The PDK used here is ASAP7 with modified .lib files: the timing, capacitance and power values were changed, while the .lef, .gds and wire RC files are unchanged. All results below are for the modified .lib, and differ from what the original PDK gives.

===== src/rtl/ucode_fetch_if.sv =====
// Fetch-stage bus: control inputs, ROM port and execution-stage outputs.
interface ucode_fetch_if #(
  parameter int AW = 12,
  parameter int DW = 112,
  parameter int CW = 32
);
  logic          i_stall;
  logic          i_jump;
  logic [AW-1:0] i_jump_addr;
  logic          i_halt;
  logic [AW-1:0] o_rom_addr;
  logic          o_rom_en;
  logic [DW-1:0] i_rom_data;
  logic [AW-1:0] o_pc_f;
  logic [AW-1:0] o_pc_x;
  logic [DW-1:0] o_opcode_x;
  logic          o_valid_x;
  logic [1:0]    o_state;
  logic [CW-1:0] o_icount;

  modport master (
    output i_stall, i_jump, i_jump_addr, i_halt, i_rom_data,
    input  o_rom_addr, o_rom_en, o_pc_f, o_pc_x, o_opcode_x, o_valid_x, o_state, o_icount
  );

  modport slave (
    input  i_stall, i_jump, i_jump_addr, i_halt, i_rom_data,
    output o_rom_addr, o_rom_en, o_pc_f, o_pc_x, o_opcode_x, o_valid_x, o_state, o_icount
  );
endinterface


===== src/rtl/ucode_fetch.sv =====
// Microinstruction fetch stage: drives a registered microcode ROM and tracks
// the execution-stage PC with stall, zero-bubble jump, halt and a retire count.
module ucode_fetch #(
  parameter int AW = 12,
  parameter int DW = 112,
  parameter int CW = 32
) (
  input  logic           clk,
  input  logic           reset,
  ucode_fetch_if.slave   fif
);

  typedef enum logic [1:0] {IDLE = 2'b00, RUN = 2'b01, HALT = 2'b10} state_e;

  state_e        state_q, state_d;
  logic [AW-1:0] pc_f_q, pc_f_d;
  logic [AW-1:0] pc_x_q, pc_x_d;
  logic          valid_x_q, valid_x_d;
  logic [CW-1:0] icount_q, icount_d;
  logic          retire;

  always_ff @(posedge clk or negedge reset) begin
    if (!reset) begin
      state_q   <= IDLE;
      pc_f_q    <= '0;
      pc_x_q    <= '0;
      valid_x_q <= 1'b0;
      icount_q  <= '0;
    end else begin
      state_q   <= state_d;
      pc_f_q    <= pc_f_d;
      pc_x_q    <= pc_x_d;
      valid_x_q <= valid_x_d;
      icount_q  <= icount_d;
    end
  end

  always_comb begin
    state_d   = state_q;
    pc_f_d    = pc_f_q;
    pc_x_d    = pc_x_q;
    valid_x_d = valid_x_q;
    retire    = 1'b0;
    if (fif.i_jump) begin
      // ROM is already reading the target this edge, so no bubble is needed
      pc_x_d    = fif.i_jump_addr;
      pc_f_d    = fif.i_jump_addr + AW'(1);
      valid_x_d = 1'b1;
      state_d   = RUN;
      retire    = 1'b1;
    end else begin
      unique case (state_q)
        IDLE: begin
          pc_x_d    = '0;
          pc_f_d    = AW'(1);
          valid_x_d = 1'b1;
          state_d   = RUN;
          retire    = 1'b1;
        end
        RUN: begin
          if (fif.i_halt) begin
            state_d   = HALT;
            valid_x_d = 1'b0;
          end else if (!fif.i_stall) begin
            pc_x_d    = pc_f_q;
            pc_f_d    = pc_f_q + AW'(1);
            valid_x_d = 1'b1;
            retire    = 1'b1;
          end
        end
        default: ;
      endcase
    end
    icount_d = (retire && icount_q != {CW{1'b1}}) ? icount_q + CW'(1) : icount_q;
  end

  // ROM output holds whenever the enable is low, which is how stall keeps the opcode
  assign fif.o_rom_en   = fif.i_jump | ((state_q != HALT) & ~fif.i_stall) | (state_q == IDLE);
  assign fif.o_rom_addr = fif.i_jump ? fif.i_jump_addr : pc_f_q;
  assign fif.o_opcode_x = valid_x_q ? fif.i_rom_data : '0;
  assign fif.o_pc_f     = pc_f_q;
  assign fif.o_pc_x     = pc_x_q;
  assign fif.o_valid_x  = valid_x_q;
  assign fif.o_state    = state_q;
  assign fif.o_icount   = icount_q;

endmodule


===== src/flat_wrapper.sv =====
// flat-port wrapper written by rule: the top's interface ports become plain ports
module ucode_fetch_flat 
#(
  parameter int AW = 12,
  parameter int DW = 112,
  parameter int CW = 32
)
  (clk, reset, fif_i_stall, fif_i_jump, fif_i_jump_addr, fif_i_halt, fif_i_rom_data, fif_o_rom_addr, fif_o_rom_en, fif_o_pc_f, fif_o_pc_x, fif_o_opcode_x, fif_o_valid_x, fif_o_state, fif_o_icount);
  ucode_fetch_if #(.AW(AW), .DW(DW), .CW(CW)) fif_i ();
  input  logic clk;
  input  logic reset;
  input wire logic [$bits(fif_i.i_stall)-1:0] fif_i_stall;
  input wire logic [$bits(fif_i.i_jump)-1:0] fif_i_jump;
  input wire logic [$bits(fif_i.i_jump_addr)-1:0] fif_i_jump_addr;
  input wire logic [$bits(fif_i.i_halt)-1:0] fif_i_halt;
  input wire logic [$bits(fif_i.i_rom_data)-1:0] fif_i_rom_data;
  output wire logic [$bits(fif_i.o_rom_addr)-1:0] fif_o_rom_addr;
  output wire logic [$bits(fif_i.o_rom_en)-1:0] fif_o_rom_en;
  output wire logic [$bits(fif_i.o_pc_f)-1:0] fif_o_pc_f;
  output wire logic [$bits(fif_i.o_pc_x)-1:0] fif_o_pc_x;
  output wire logic [$bits(fif_i.o_opcode_x)-1:0] fif_o_opcode_x;
  output wire logic [$bits(fif_i.o_valid_x)-1:0] fif_o_valid_x;
  output wire logic [$bits(fif_i.o_state)-1:0] fif_o_state;
  output wire logic [$bits(fif_i.o_icount)-1:0] fif_o_icount;
  assign fif_i.i_stall = fif_i_stall;
  assign fif_i.i_jump = fif_i_jump;
  assign fif_i.i_jump_addr = fif_i_jump_addr;
  assign fif_i.i_halt = fif_i_halt;
  assign fif_i.i_rom_data = fif_i_rom_data;
  assign fif_o_rom_addr = fif_i.o_rom_addr;
  assign fif_o_rom_en = fif_i.o_rom_en;
  assign fif_o_pc_f = fif_i.o_pc_f;
  assign fif_o_pc_x = fif_i.o_pc_x;
  assign fif_o_opcode_x = fif_i.o_opcode_x;
  assign fif_o_valid_x = fif_i.o_valid_x;
  assign fif_o_state = fif_i.o_state;
  assign fif_o_icount = fif_i.o_icount;
  ucode_fetch #(.AW(AW), .DW(DW), .CW(CW)) u_core (.clk(clk), .reset(reset), .fif(fif_i));
endmodule

===== config.mk =====
export PLATFORM = asap7
export DESIGN_NAME = ucode_fetch_flat
export DESIGN_NICKNAME = d
export VERILOG_FILES = /design/src/rtl/ucode_fetch_if.sv /design/src/rtl/ucode_fetch.sv /design/src/flat_wrapper.sv
export SDC_FILE = /design/constraint.sdc
export NUM_CORES = 1
export LEC_CHECK = 0
export ABC_CLOCK_PERIOD_IN_PS = 285
export BC_NLDM_LIB_FILES = /design/modified/asap7sc7p5t_AO_RVT_FF_nldm_211120.lib /design/modified/asap7sc7p5t_INVBUF_RVT_FF_nldm_220122.lib /design/modified/asap7sc7p5t_OA_RVT_FF_nldm_211120.lib /design/modified/asap7sc7p5t_SIMPLE_RVT_FF_nldm_211120.lib /design/modified/asap7sc7p5t_SEQ_RVT_FF_nldm_220123.lib
export CAP_MARGIN = 20
export CORE_MARGIN = 2.5
export CORE_UTILIZATION = 64
export CORNER = BC
export DETAILED_ROUTE_END_ITERATION = 8
export DONT_BUFFER_PORTS = 1
export PLACE_DENSITY = 0.91
export SYNTH_ARGS = -nofsm -noshare
export SYNTH_HDL_FRONTEND = slang
export SYNTH_SLANG_ARGS = --single-unit

===== constraint.sdc =====
# times in ps, capacitances in fF
create_clock -name clk -period 285 [get_ports clk]
set_clock_uncertainty 15 [all_clocks]
set_input_delay 14.25 -clock clk [delete_from_list [all_inputs] [get_ports clk]]
set_output_delay 14.25 -clock clk [all_outputs]
set_load 5 [all_outputs]

===== asap7_excerpts/config.mk =====
# From asap7/config.mk (excerpt)
# The design's config.mk overrides what is set with ?=.
export DONT_USE_CELLS          = *x1p*_ASAP7* *xp*_ASAP7*
export DONT_USE_CELLS          += SDF* ICG*
export IO_PLACER_H             ?= M4
export IO_PLACER_V             ?= M5
export MIN_ROUTING_LAYER       ?= M2
export MIN_CLK_ROUTING_LAYER   ?= M4
export MAX_ROUTING_LAYER       ?= M7

===== asap7_excerpts/tech.lef =====
# From asap7/lef/asap7_tech_1x_201209.lef (excerpt)
LAYER M1
  TYPE ROUTING ;
  DIRECTION VERTICAL ;
  PITCH 0.036 ;
  WIDTH 0.018 ;
END M1
LAYER M2
  TYPE ROUTING ;
  DIRECTION HORIZONTAL ;
  WIDTH 0.018 ;
  PITCH 0.045 0.036 ;
END M2
LAYER M3
  TYPE ROUTING ;
  DIRECTION VERTICAL ;
  PITCH 0.036 ;
  WIDTH 0.018 ;
END M3
LAYER M4
  TYPE ROUTING ;
  DIRECTION HORIZONTAL ;
  PITCH 0.048 ;
  WIDTH 0.024 ;
END M4
LAYER M5
  TYPE ROUTING ;
  DIRECTION VERTICAL ;
  PITCH 0.048 ;
  WIDTH 0.024 ;
END M5
LAYER M6
  TYPE ROUTING ;
  DIRECTION HORIZONTAL ;
  PITCH 0.064 ;
  WIDTH 0.032 ;
END M6
LAYER M7
  TYPE ROUTING ;
  DIRECTION VERTICAL ;
  PITCH 0.064 ;
  WIDTH 0.032 ;
  TYPE ROUTING ;
  DIRECTION VERTICAL ;
END M7
# From asap7/lef/asap7sc7p5t_28_R_1x_220121a.lef (excerpt)
SITE asap7sc7p5t
  CLASS CORE ;
  SIZE 0.054 BY 0.270 ;
END asap7sc7p5t

===== asap7_excerpts/setRC.tcl =====
# From asap7/setRC.tcl (excerpt)
# Resistance in kohm and capacitance in fF, per um of wire. Final timing uses extracted values instead.
set_layer_rc -layer M2 -resistance 4.62311E-02 -capacitance 1.84542E-01
set_layer_rc -layer M3 -resistance 3.63251E-02 -capacitance 1.53955E-01
set_layer_rc -layer M4 -resistance 2.03083E-02 -capacitance 1.89434E-01
set_layer_rc -layer M5 -resistance 1.93005E-02 -capacitance 1.71593E-01
set_layer_rc -layer M6 -resistance 1.18619E-02 -capacitance 1.76146E-01
set_layer_rc -layer M7 -resistance 1.25311E-02 -capacitance 1.47030E-01
set_wire_rc -signal -resistance 3.23151E-02 -capacitance 1.73323E-01
set_wire_rc -clock -resistance 5.13971E-02 -capacitance 1.44549E-01

===== asap7_excerpts/modified/cells.lib =====
/* modified .lib: these are not the original PDK's values */
/* Excerpt of the modified library that the flow read. Cells: for some kinds of gate, the type with
   the most instances after synthesis (run 1). It also covers part of the worst setup path after
   layout (run 1). Some of that path's arcs have their delay table, with only the index points near
   the path's slews and loads. Further tables are examples, with their first few index points only.
   All files have the units and conditions of the first. Other cells, attributes and tables are
   omitted. */
/* /design/modified/asap7sc7p5t_AO_RVT_FF_nldm_211120.lib (modified) */
library (asap7sc7p5t_AO_RVT_FF_nldm_211120) {
  delay_model : table_lookup;
  capacitive_load_unit (1,ff);
  leakage_power_unit : "1pW";
  time_unit : "1ps";
  voltage_unit : "1V";
  nom_voltage : 0.77;
  lu_table_template (delay_template_7x7_x1) {
    variable_1 : input_net_transition;
    variable_2 : total_output_net_capacitance;
  }
  cell (AO21x1_ASAP7_75t_R) {
    area : 0.08748;
    leakage_power () {
      value : 231.283;
    }
    pin (Y) {
      direction : output;
      function : "(A1 * A2) + (B)";
      timing () {
        related_pin : "A1";
        timing_sense : positive_unate;
        timing_type : combinational;
        cell_rise (delay_template_7x7_x1) {
          index_1 ("5, 10, 20");
          index_2 ("0.72, 1.44, 2.88");
          values ( \
            "9.10607, 10.7859, 13.7949", \
            "9.75446, 11.4371, 14.442", \
            "10.828, 12.5414, 15.5783" \
          );
        }
      }
    }
    pin (A1) {
      direction : input;
      capacitance : 0.564207;
    }
    pin (A2) {
      direction : input;
      capacitance : 0.577097;
    }
    pin (B) {
      direction : input;
      capacitance : 0.577361;
    }
  }
}
/* /design/modified/asap7sc7p5t_INVBUF_RVT_FF_nldm_220122.lib (modified) */
library (asap7sc7p5t_INVBUF_RVT_FF_nldm_211120) {
  lu_table_template (delay_template_7x7_x1) {
    variable_1 : input_net_transition;
    variable_2 : total_output_net_capacitance;
  }
  power_lut_template (power_template_7x7_x1) {
    variable_1 : input_transition_time;
    variable_2 : total_output_net_capacitance;
  }
  cell (BUFx2_ASAP7_75t_R) {
    area : 0.0729;
    leakage_power () {
      value : 119.161;
    }
    pin (Y) {
      direction : output;
      function : "A";
      timing () {
        related_pin : "A";
        timing_sense : positive_unate;
        timing_type : combinational;
        cell_rise (delay_template_7x7_x1) {
          index_1 ("5, 10, 20");
          index_2 ("1.44, 2.88");
          values ( \
            "12.7047, 14.9943", \
            "14.2312, 16.5151", \
            "16.9366, 19.2062" \
          );
        }
      }
    }
    pin (A) {
      direction : input;
      capacitance : 0.41547;
    }
  }
  cell (INVx1_ASAP7_75t_R) {
    area : 0.04374;
    leakage_power () {
      value : 45.0104;
    }
    pin (Y) {
      direction : output;
      function : "!A";
      timing () {
        related_pin : "A";
        timing_sense : negative_unate;
        timing_type : combinational;
        cell_rise (delay_template_7x7_x1) {
          index_1 ("5, 10, 20");
          index_2 ("0.72, 1.44, 2.88");
          values ( \
            "3.55216, 4.90282, 7.54763", \
            "4.56302, 6.05296, 8.68586", \
            "5.99357, 7.97267, 11.0913" \
          );
        }
      }
      internal_power () {
        related_pin : "A";
        rise_power (power_template_7x7_x1) {
          index_1 ("5, 10");
          index_2 ("0.72, 1.44, 2.88");
          values ( \
            "0.281005, 0.289409, 0.296305", \
            "0.27056, 0.275618, 0.280737" \
          );
        }
      }
    }
    pin (A) {
      direction : input;
      capacitance : 0.499113;
    }
  }
}
/* /design/modified/asap7sc7p5t_OA_RVT_FF_nldm_211120.lib (modified) */
library (asap7sc7p5t_OA_RVT_FF_nldm_211120) {
  lu_table_template (delay_template_7x7_x1) {
    variable_1 : input_net_transition;
    variable_2 : total_output_net_capacitance;
  }
  cell (OAI21x1_ASAP7_75t_R) {
    area : 0.11664;
    leakage_power () {
      value : 139.193;
    }
    pin (Y) {
      direction : output;
      function : "(!A1 * !A2) + (!B)";
      timing () {
        related_pin : "A1";
        timing_sense : negative_unate;
        timing_type : combinational;
        cell_rise (delay_template_7x7_x1) {
          index_1 ("5, 10, 20");
          index_2 ("0.72, 1.44");
          values ( \
            "7.01417, 8.77684", \
            "8.39916, 10.1342", \
            "10.7105, 12.8565" \
          );
        }
      }
    }
    pin (A1) {
      direction : input;
      capacitance : 1.15247;
    }
    pin (A2) {
      direction : input;
      capacitance : 1.0034;
    }
    pin (B) {
      direction : input;
      capacitance : 1.28237;
    }
  }
}
/* /design/modified/asap7sc7p5t_SIMPLE_RVT_FF_nldm_211120.lib (modified) */
library (asap7sc7p5t_SIMPLE_RVT_FF_nldm_250407) {
  lu_table_template (delay_template_7x7) {
    variable_1 : input_net_transition;
    variable_2 : total_output_net_capacitance;
  }
  power_lut_template (power_template_7x7) {
    variable_1 : input_transition_time;
    variable_2 : total_output_net_capacitance;
  }
  cell (AND2x2_ASAP7_75t_R) {
    area : 0.08748;
    cell_leakage_power : 222.076;
    leakage_power () {
      value : 222.076;
    }
    pin (Y) {
      direction : output;
      function : "(A * B)";
      internal_power () {
        related_pin : "B";
        rise_power (power_template_7x7) {
          index_1 ("5, 10");
          index_2 ("1.44, 2.88");
          values ( \
            "0.814238, 0.841429", \
            "0.801926, 0.825693" \
          );
        }
      }
    }
    pin (A) {
      direction : input;
      capacitance : 0.401524;
    }
    pin (B) {
      direction : input;
      capacitance : 0.409678;
    }
  }
  cell (AND3x1_ASAP7_75t_R) {
    area : 0.08748;
    pin (Y) {
      direction : output;
      function : "(A * B * C)";
      timing () {
        related_pin : "B";
        timing_sense : positive_unate;
        timing_type : combinational;
        cell_fall (delay_template_7x7) {
          index_1 ("20, 40");
          index_2 ("0.72, 1.44, 2.88");
          values ( \
            "17.5904, 19.8823, 24.0056", \
            "21.8373, 24.2137, 28.3963" \
          );
        }
      }
    }
    pin (A) {
      direction : input;
      capacitance : 0.463859;
    }
    pin (B) {
      direction : input;
      capacitance : 0.434837;
    }
    pin (C) {
      direction : input;
      capacitance : 0.458246;
    }
  }
  cell (NAND2x1_ASAP7_75t_R) {
    area : 0.08748;
    cell_leakage_power : 168.683;
    leakage_power () {
      value : 168.683;
    }
    pin (Y) {
      direction : output;
      function : "(!A) + (!B)";
      timing () {
        related_pin : "A";
        timing_sense : negative_unate;
        timing_type : combinational;
        cell_rise (delay_template_7x7) {
          index_1 ("5, 10, 20");
          index_2 ("0.72, 1.44, 2.88");
          values ( \
            "4.88561, 6.14704, 8.59906", \
            "5.91821, 7.18717, 9.65588", \
            "7.74541, 9.25527, 11.8213" \
          );
        }
      }
    }
    pin (A) {
      direction : input;
      capacitance : 0.873974;
    }
    pin (B) {
      direction : input;
      capacitance : 0.875246;
    }
  }
  cell (NOR2x1_ASAP7_75t_R) {
    area : 0.08748;
    cell_leakage_power : 62.8459;
    leakage_power () {
      value : 62.8459;
    }
    pin (Y) {
      direction : output;
      function : "(!A * !B)";
      timing () {
        related_pin : "A";
        timing_sense : negative_unate;
        timing_type : combinational;
        cell_rise (delay_template_7x7) {
          index_1 ("5, 10, 20");
          index_2 ("0.72, 1.44");
          values ( \
            "7.89409, 10.0919", \
            "9.31204, 11.58", \
            "11.1388, 13.8429" \
          );
        }
      }
    }
    pin (A) {
      direction : input;
      capacitance : 0.947813;
    }
    pin (B) {
      direction : input;
      capacitance : 0.960645;
    }
  }
  cell (OR4x1_ASAP7_75t_R) {
    area : 0.10206;
    cell_leakage_power : 149.555;
    leakage_power () {
      value : 149.555;
    }
    pin (Y) {
      direction : output;
      function : "(A) + (B) + (C) + (D)";
      timing () {
        related_pin : "C";
        timing_sense : positive_unate;
        timing_type : combinational;
        cell_fall (delay_template_7x7) {
          index_1 ("5, 10, 20");
          index_2 ("2.88, 5.76");
          values ( \
            "37.1615, 46.1907", \
            "38.1708, 47.2022", \
            "40.1815, 49.216" \
          );
        }
      }
    }
    pin (A) {
      direction : input;
      capacitance : 0.689777;
    }
    pin (B) {
      direction : input;
      capacitance : 0.644327;
    }
    pin (C) {
      direction : input;
      capacitance : 0.642951;
    }
    pin (D) {
      direction : input;
      capacitance : 0.661965;
    }
  }
  cell (TIEHIx1_ASAP7_75t_R) {
    area : 0.04374;
    cell_leakage_power : 1.26268;
    leakage_power () {
      value : 1.26268;
    }
    pin (H) {
      direction : output;
      function : "1";
    }
  }
  cell (XNOR2x2_ASAP7_75t_R) {
    area : 0.16038;
    cell_leakage_power : 344.234;
    leakage_power () {
      value : 344.234;
    }
    pin (Y) {
      direction : output;
      function : "(A * B) + (!A * !B)";
      timing () {
        related_pin : "B";
        timing_sense : non_unate;
        timing_type : combinational;
        cell_rise (delay_template_7x7) {
          index_1 ("5, 10, 20");
          index_2 ("1.44, 2.88, 5.76");
          values ( \
            "23.1197, 25.711, 30.3417", \
            "24.7927, 27.3761, 32.0123", \
            "27.7958, 30.3776, 35.0174" \
          );
        }
      }
    }
    pin (A) {
      direction : input;
      capacitance : 1.10388;
    }
    pin (B) {
      direction : input;
      capacitance : 1.03463;
    }
  }
}
/* /design/modified/asap7sc7p5t_SEQ_RVT_FF_nldm_220123.lib (modified) */
library (asap7sc7p5t_SEQ_RVT_FF_nldm_220123) {
  lu_table_template (delay_template_7x7) {
    variable_1 : input_net_transition;
    variable_2 : total_output_net_capacitance;
  }
  power_lut_template (passive_power_template_7x1) {
    variable_1 : input_transition_time;
  }
  cell (DFFASRHQNx1_ASAP7_75t_R) {
    area : 0.37908;
    leakage_power () {
      value : 417.569;
    }
    pin (QN) {
      direction : output;
      function : "IQN";
      timing () {
        related_pin : "CLK";
        timing_sense : non_unate;
        timing_type : rising_edge;
        cell_fall (delay_template_7x7) {
          index_1 ("10, 20, 40");
          index_2 ("0.72, 1.44, 2.88");
          values ( \
            "44.1433, 48.6944, 56.0216", \
            "47.3939, 51.9377, 59.275", \
            "52.208, 56.748, 64.0746" \
          );
        }
      }
    }
    pin (CLK) {
      direction : input;
      capacitance : 0.467931;
      internal_power () {
        when : "(!D * !RESETN * !SETN * !QN)";
        rise_power (passive_power_template_7x1) {
          index_1 ("5, 10, 20");
          values ( \
            "0.59541, 0.586795, 0.57845" \
          );
        }
      }
    }
    pin (D) {
      direction : input;
      capacitance : 0.579789;
    }
    pin (RESETN) {
      direction : input;
      capacitance : 0.746705;
    }
    pin (SETN) {
      direction : input;
      capacitance : 1.08295;
    }
    ff (IQN,IQNN) {
      clear : "!SETN";
      clocked_on : "CLK";
      next_state : "!D";
      preset : "!RESETN";
    }
  }
}

(results with the modified .lib)
# Cells and area after synthesis (run 1), for the excerpt's cell types
[synth_cells_by_type]
columns = ["lib_cell", "count", "total_area_um2"]
rows = [
  ["AND2x2", 130, 11.372],
  ["INVx1", 68, 2.974],
  ["DFFASRHQNx1", 59, 22.366],
  ["BUFx2", 37, 2.697],
  ["AO21x1", 32, 2.799],
  ["OR4x1", 19, 1.939],
  ["XNOR2x2", 17, 2.726],
  ["NAND2x1", 9, 0.787],
  ["NOR2x1", 9, 0.787],
  ["AND3x1", 7, 0.612],
  ["OAI21x1", 4, 0.467],
  ["TIEHIx1", 1, 0.044],
  ["other types (22)", 111, 13.647],
  ["total", 503, 63.219],
]

# Cell delays on the worst setup path of the routed design (run 1)
# With extracted wires. A load is pins plus wire; the timer also models wire resistance, so a delay can differ from the table's value at that load.
[layout_path_start]
path_kind = "reg2reg"
launch_clock_arrival_ps = 40.8
[layout_arcs]
columns = ["lib_cell", "pins", "edges", "wire_delay_in_ps", "in_slew_ps", "output_load_fF", "arc_delay_ps"]
rows = [
  ["DFFASRHQNx1", "CLK to QN", "rise to fall", 0.0, 20.2, 2.82, 58.9],
  ["OR5x1", "B to Y", "fall to fall", 0.2, 31.2, 1.47, 41.2],
  ["OR4x1", "C to Y", "fall to fall", 0.2, 17.9, 4.91, 45.7],
  ["OR4x1", "B to Y", "fall to fall", 0.7, 36.9, 4.19, 46.9],
  ["AND3x1", "B to Y", "fall to fall", 0.6, 33.1, 1.04, 21.4],
  ["XNOR2x2", "B to Y", "fall to rise", 0.1, 9.5, 0.77, 23.4],
]
[layout_path_end]
arrival_time_ps = 280.2
t_required_ps = 296.2
slack_ps = 16.0

(results with the modified .lib)
==> results of run 1 <==
==> tightest hold or removal path: stages <==
cell,delay (ps)
BUFx2,10
BUFx2,11
BUFx2,56
==> synth_stat cells (all sizes together) <==
master     instances
OA211              2
OA21               4
AOI21              6
AO22              19
INV               68
AND5               4
AND3               7
AO31               1
XNOR2             21
AO21              32
OR5               10
AO32               7
OAI21              4
OA31               1
OR3               20
AO221              3
AND2             130
BUF               40
TIEHI              1
NAND2              9
OA22               1
XOR2               6
DFFASRHQN         59
NOR3               6
AND4               3
OR2                8
AOI22              3
OR4               19
NOR2               9
==> state kept, by name, indices dropped and copies added, names as in the netlist <==
| register | flops |
|---|---|
| u_core.fif.o_icount | 32 |
| u_core.fif.o_valid_x | 1 |
| u_core.fif.o_pc_x | 12 |
| u_core.fif.o_state | 2 |
| u_core.fif.o_pc_f | 12 |
==> through the flow <==
stage / setup WS [ps] / cells / hold WS (ps) / cell area [um^2] / utilization
3_3_place_gp: 28.7 / 614 / -16.9 / 66.6 / 0.694
6_report: 16.0 / 683 / -2.34 / 71.9 / 0.748
4_1_cts: 17.4 / 680 / 0.260 / 71.6 / 0.746
2_1_floorplan: 18.5 / 561 / -20.4 / 65.8 / -
5_1_grt: 9.51 / 683 / 0.506 / 71.9 / 0.748
3_5_place_dp: 22.4 / 614 / -18.1 / 66.6 / 0.694
==> timing repair <==
action                    in CTS  in global routing
hold buffers                  51                  3
hold endpoints to repair      96                 10
resized for setup              0                  0
==> metal layers <==
metal | share of wire | wire [um] | global-route usage
M6 | 0 | 0 | 0
M4 | 0.20 | 494 | 0.106
M7 | 0 | 0 | 0
M3 | 0.44 | 1070 | 0.237
M2 | 0.25 | 608 | 0.200
M5 | 0.10 | 249 | 0.0711
==> area by class of cell <==
class,count,share of cell area
Multi-Input combinational cell,335,0.483
Clock inverter,3,0.00264
Timing Repair Buffer,75,0.0812
Tap cell,72,0.0292
Sequential cell,59,0.311
Clock buffer,12,0.0152
Tie cell,59,0.0359
Inverter,68,0.0414
==> how the worst max path moves through the flow <==
stage / from / end / slack, ps / depth (start not counted)
final: u_core.fif.o_icount[6]$_DFFE_PN0P_ / u_core.fif.o_icount[1]$_DFFE_PN0P_ / 16 / 5
after global routing: u_core.fif.o_icount[2]$_DFFE_PN0P_ / u_core.fif.o_icount[1]$_DFFE_PN0P_ / 10 / 5
after CTS: u_core.fif.o_icount[6]$_DFFE_PN0P_ / u_core.fif.o_icount[24]$_DFFE_PN0P_ / 17 / 5
after detailed placement: u_core.fif.o_icount[6]$_DFFE_PN0P_ / u_core.fif.o_icount[18]$_DFFE_PN0P_ / 22 / 5
after global placement: u_core.fif.o_icount[21]$_DFFE_PN0P_ / u_core.fif.o_icount[24]$_DFFE_PN0P_ / 29 / 5
after floorplan: u_core.fif.o_icount[1]$_DFFE_PN0P_ / u_core.fif.o_icount[18]$_DFFE_PN0P_ / 19 / 6
==> kinds of logic after synthesis <==
group | synth area share
other | 0.000692
xor gates and xnor gates | 0.0694
buffers and inverters | 0.0962
DFF | 0.354
AOI/OAI and AO/OA | 0.149
and+or+nand+nor | 0.331
==> power by group through the flow <==
stage | sequential, mW | clock, mW | combinational [mW]
after floorplan | 0.675 | 0 | 0.612
after global placement | 0.682 | 0 | 0.651
after detailed placement | 0.684 | 0 | 0.658
after CTS | 0.671 | 0.217 | 0.697
after global routing | 0.677 | 0.229 | 0.719
final | 0.672 | 0.217 | 0.696
==> impl_metrics.json, run 1 <==
{
  "rrSetupSlack_ps": 16,
  "post_drt_wl_per_cell_um": 3.54,
  "clock_power_share": 0.137,
  "max_cap_viol_count": 0,
  "critPathBufInv": 0,
  "die_w_um": 14.9,
  "nFillCells": 445,
  "fmax_mhz": 3720,
  "final_common_cell": "AND2x2",
  "synth_area_leader_cell": "DFFASRHQNx1",
  "grt_max_degree": 60,
  "failed_checks": "hold timing",
  "rsz0062_at_grt": "no",
  "dieArea_um2": 223,
  "path_class": "flip-flop to flip-flop",
  "rows": 36,
  "coreArea_um2": 96.1,
  "outcome": "finished, violations left",
  "place.gp.congestion": 0.688,
  "diodes": 0,
  "syn_area_per_cell_um2": 0.126,
  "tightest_slew_ps": 207,
  "crit_path_frequent_cell": "OR4x1",
  "cts_sinks": 59,
  "syn_area_um2": 63.2,
  "p_leak_nw": 90.0,
  "hold_violations": 1,
  "cts_root_buffer": "BUFx2",
  "internal_power_mw": 1.04,
  "period_minus_slack_ps": 269,
  "clk_latency_ps": 41,
  "cts-buffers-inserted": 9,
  "synth_top_area_share": 0.354,
  "netlist_instances": 503,
  "dp_hpwl_um": 1950,
  "rr_startpoint": "u_core.fif.o_icount[6]$_DFFE_PN0P_",
  "p_seq_frac": 0.424,
  "drtIter0Drc": 276,
  "grt.total_usage": 0.124,
  "grt_pass1_vias": 4831,
  "clockBufferDepth": 2,
  "cts_tree": "built",
  "relSlewSlack": 0.354,
  "portBuffers": 0,
  "cp_data_arrival_time_ps": 280,
  "rr_worst_depth": 5,
  "final_layout_size_suffix_gt1_frac": 0.426,
  "drt_wl_total_um": 2420,
  "initial_core_util": 0.658,
  "p_per_area_mw_per_mm2": 22100,
  "critPathMaxStageDelay_ps": 59,
  "synth.area.top_cells": "DFFASRHQNx1 35%, AND2x2 18%, INVx1 4.7%, AO21x1 4.4%, XNOR2x2 4.3%",
  "ios": 313,
  "path_clk_slew_ps": 20,
  "vias": 5311,
  "drv_slew": 0,
  "worst_path_max_delay_cell": "DFFASRHQNx1",
  "syn2layout_area_growth_pct": 13.7,
  "power.total_mw": 1.59,
  "fin_crit_sh": 0.944,
  "rr_endpoint": "u_core.fif.o_icount[1]$_DFFE_PN0P_",
  "multi_input_area_um2": 34.7,
  "setup_violations": 0,
  "hp-class": "primary input to asynchronous set/reset pin",
  "htree_levels": 3,
  "crit_family": "simple AND/OR/NAND/NOR gates",
  "num-nets-final": 736,
  "hold-worst-slack_ps": -2.34,
  "detail_route.first_pass.iterations": 4,
  "seq_area_frac_synth": 0.354,
  "path_cells": "OR5x1, OR4x1, OR4x1, AND3x1, XNOR2x2",
  "cts_setup_buffers": 0,
  "tns_ps": 0,
  "most-common-layout-cells": "130 x AND2x2, 69 x INVx1, 63 x BUFx2, 59 x DFFASRHQNx1, 59 x TIEHIx1",
  "p_sw_frac": 0.344,
  "yosysWarningCount": 1,
  "vias_per_cell": 7.78,
  "grt_pass1_wl_um": 3380,
  "crit_path_end_kind": "flip-flop",
  "postRouteAntennaNets": 0,
  "final-seq-area_um2": 22.4,
  "switchingPower_mw": 0.546,
  "ir_drop_v": 0.00619,
  "worst_ep_required_time_ps": 296,
  "power_frac_comb": 0.439,
  "grt.overflow.total": 0,
  "path_max_fanout": 6,
  "die_y_um": 14.9,
  "ys_ff_latch": 59,
  "worstSetupStartpointType": "flip-flop",
  "synthDistinctLibCells": 34,
  "drcViolationCount": 0
}
Note: power is estimated with default switching activity, not from simulation.
==> run 2: changes to the inputs <==
--- a/config.mk
+++ b/config.mk
@@ -8,8 +8,10 @@
 export ABC_CLOCK_PERIOD_IN_PS = 285
 export BC_NLDM_LIB_FILES = /design/modified/asap7sc7p5t_AO_RVT_FF_nldm_211120.lib /design/modified/asap7sc7p5t_INVBUF_RVT_FF_nldm_220122.lib /design/modified/asap7sc7p5t_OA_RVT_FF_nldm_211120.lib /design/modified/asap7sc7p5t_SIMPLE_RVT_FF_nldm_211120.lib /design/modified/asap7sc7p5t_SEQ_RVT_FF_nldm_220123.lib
 export CAP_MARGIN = 20
+export CELL_PAD_IN_SITES_DETAIL_PLACEMENT = 0
+export CELL_PAD_IN_SITES_GLOBAL_PLACEMENT = 1
 export CORE_MARGIN = 2.5
-export CORE_UTILIZATION = 64
+export CORE_UTILIZATION = 46
 export CORNER = BC
 export DETAILED_ROUTE_END_ITERATION = 8
 export DONT_BUFFER_PORTS = 1
(results with the modified .lib)
==> run 2 against run 1 <==
- the flow now finishes without violations
- utilization decreased by 20 points
- combinational power decreased by 0.7%
- sequential share of layout area decreased by 0.39 points
- worst hold slack improved by 3.3 ps
- total power increased by 4.3%
- critical path depth increased by 1
- via count decreased by 3.2%
- global-route usage decreased by 2.7 points
- clock-buffer cell count decreased by 1
- setup slack improved by 3.1 ps
- first-iteration DRC count decreased by 34%
- final cell count increased by 2.0%
- critical endpoint is now u_core.fif.o_icount[3]$_DFFE_PN0P_
==> impl_metrics.json, run 2 (synthesized netlist as in run 1, its figures left out) <==
{
  "outcome": "complete, no violations",
  "ir_drop_v": 0.00581,
  "grt_pass1_wl_um": 3280,
  "drcViolationCount": 0,
  "crit_path_end_kind": "flip-flop",
  "cts_sinks": 59,
  "rsz0062_at_grt": "no",
  "path_max_fanout": 9,
  "worst_ep_required_time_ps": 299,
  "path_class": "flip-flop to flip-flop",
  "num-nets-final": 737,
  "rr_worst_depth": 6,
  "rows": 42,
  "path_cells": "OR5x1, NOR3x1, AND4x1, BUFx3, OR5x1, XNOR2x2",
  "stdcell_count": 697,
  "hold-path-endpoint": "u_core.fif.o_pc_x[2]$_DFFE_PN0P_",
  "cts_hold_buf": 52,
  "grt.total_usage": 0.0962,
  "internal_power_mw": 1.10,
  "syn2layout_area_growth_pct": 15.1,
  "p_seq_frac": 0.407,
  "grt.overflow.total": 0,
  "dp_cells": 627,
  "drt_wl_total_um": 2350,
  "hold_depth": 4,
  "hold-worst-slack_ps": 1.00,
  "worst_path_max_delay_cell": "OR5x1",
  "die_w_um": 16.7,
  "fin_area_um2": 72.8,
  "m2_length_um": 697,
  "htree_levels": 3,
  "initial_core_util": 0.478,
  "vias": 5143,
  "hold_violations": 0,
  "grt_pass1_vias": 4699,
  "final_layout_size_suffix_gt1_frac": 0.427,
  "switchingPower_mw": 0.549,
  "grt_max_degree": 60,
  "critPathMaxStageDelay_ps": 58,
  "post_drt_wl_per_cell_um": 3.37,
  "final_common_cell": "AND2x2",
  "drtIter0Drc": 183,
  "cts_tree": "built",
  "crit_path_frequent_cell": "OR5x1",
  "crit_family": "simple AND/OR/NAND/NOR gates",
  "path_clk_slew_ps": 15,
  "rr_startpoint": "u_core.fif.o_icount[21]$_DFFE_PN0P_",
  "rrSetupSlack_ps": 19,
  "cts-buffers-inserted": 9,
  "relSlewSlack": 0.424,
  "startpoint": "u_core.fif.o_icount[21]$_DFFE_PN0P_",
  "most-common-layout-cells": "130 x AND2x2, 69 x INVx1, 59 x DFFASRHQNx1, 59 x TIEHIx1, 54 x BUFx2",
  "place.gp.congestion": 0.681,
  "vias_per_cell": 7.38,
  "worstSetupStartpointType": "flip-flop",
  "critPathBufInv": 1,
  "holdCritStartpoint": "fif_i_jump_addr[2]",
  "setup_violations": 0,
  "tns_ps": 0,
  "dieArea_um2": 280,
  "p_per_area_mw_per_mm2": 22700,
  "clockBufferDepth": 2,
  "dp_hpwl_um": 1970,
  "dpl_cell_area_um2": 67.1,
  "diodes": 0,
  "drv_slew": 0,
  "hp-class": "primary input to flip-flop",
  "largest_reg_flops": 32,
  "postRouteAntennaNets": 0,
  "cts_setup_buffers": 0,
  "max_cap_viol_count": 0,
  "fin_crit_sh": 0.933,
  "clk_latency_ps": 44,
  "tightest_slew_ps": 184,
  "ios": 313,
  "portBuffers": 0,
  "die_y_um": 16.7,
  "coreArea_um2": 132,
  "clock_power_share": 0.175,
  "p_sw_frac": 0.332,
  "wl_m4_um": 451,
  "m3_length_um": 956,
  "fmax_mhz": 3760,
  "period_minus_slack_ps": 266,
  "rr_endpoint": "u_core.fif.o_icount[3]$_DFFE_PN0P_",
  "power_frac_comb": 0.418,
  "cts-resized-gates": 0,
  "cts_root_buffer": "BUFx4",
  "p_leak_nw": 90.8,
  "detail_route.first_pass.iterations": 4,
  "cp_data_arrival_time_ps": 280
}
-- run 2: cell types whose count changed in the layout (fill, tap and decap cells not counted) --
cell,delta
BUFx16f,+1
BUFx2,-9
BUFx3,+1
BUFx4,+9
BUFx6f,-2
INVx3,+1
INVx5,+1
-- run 2: stage by stage --
| step | power, mW | setup WS (ps) | util |
|---|---|---|---|
| floorplan | 1.29 | 18.5 | - |
| global placement | 1.34 | 25.5 | 0.507 |
| CTS | 1.66 | 20.1 | 0.549 |
| global route | 1.69 | 11.0 | 0.550 |
| finish | 1.65 | 19.1 | 0.550 |
| detailed placement | 1.34 | 22.9 | 0.507 |
-- run 2: cell type report --
| cell class | instances | area, um^2 |
|---|---|---|
| fill | 649 | 59.5 |
| multi-input combinational | 335 | 34.7 |
| sequential | 59 | 22.4 |
| timing repair buffer | 76 | 5.92 |
| inverter | 68 | 2.97 |
| tie | 59 | 2.58 |
| tap | 84 | 2.45 |
| clock buffer | 11 | 1.39 |
| clock inverter | 5 | 0.365 |
-- run 2: worst max-delay path by stage --
stage	depth (start not counted)	endpoint
after global routing	5	u_core.fif.o_icount[24]$_DFFE_PN0P_
after floorplan	6	u_core.fif.o_icount[18]$_DFFE_PN0P_
final	6	u_core.fif.o_icount[3]$_DFFE_PN0P_
after global placement	5	u_core.fif.o_icount[1]$_DFFE_PN0P_
after CTS	5	u_core.fif.o_icount[24]$_DFFE_PN0P_
after detailed placement	5	u_core.fif.o_icount[1]$_DFFE_PN0P_
-- run 2: layer usage --
metal / vias up / share of wire / track usage
M1: 1798 / - / -
M2: 2640 / 0.30 / 0.171
M3: 554 / 0.41 / 0.171
M4: 149 / 0.19 / 0.0796
M5: 2 / 0.10 / 0.0577
M6: 0 / 0 / 0
M7: - / 0 / 0
-- run 2: power groups by stage --
stage	sequential (mW)	clock, mW	combinational, mW
3_3_place_gp	0.682	0	0.654
2_1_floorplan	0.675	0	0.612
3_5_place_dp	0.684	0	0.657
5_1_grt	0.678	0.299	0.716
4_1_cts	0.673	0.290	0.697
6_report	0.674	0.289	0.691
-- run 2: worst register-to-register path: cells and delay by family, from the launching register on --
family	cells	stage delay, ps
xor gates and xnor gates	1	26
buffers and inverters	1	20
DFF	1	56
and+or+nand+nor	4	134
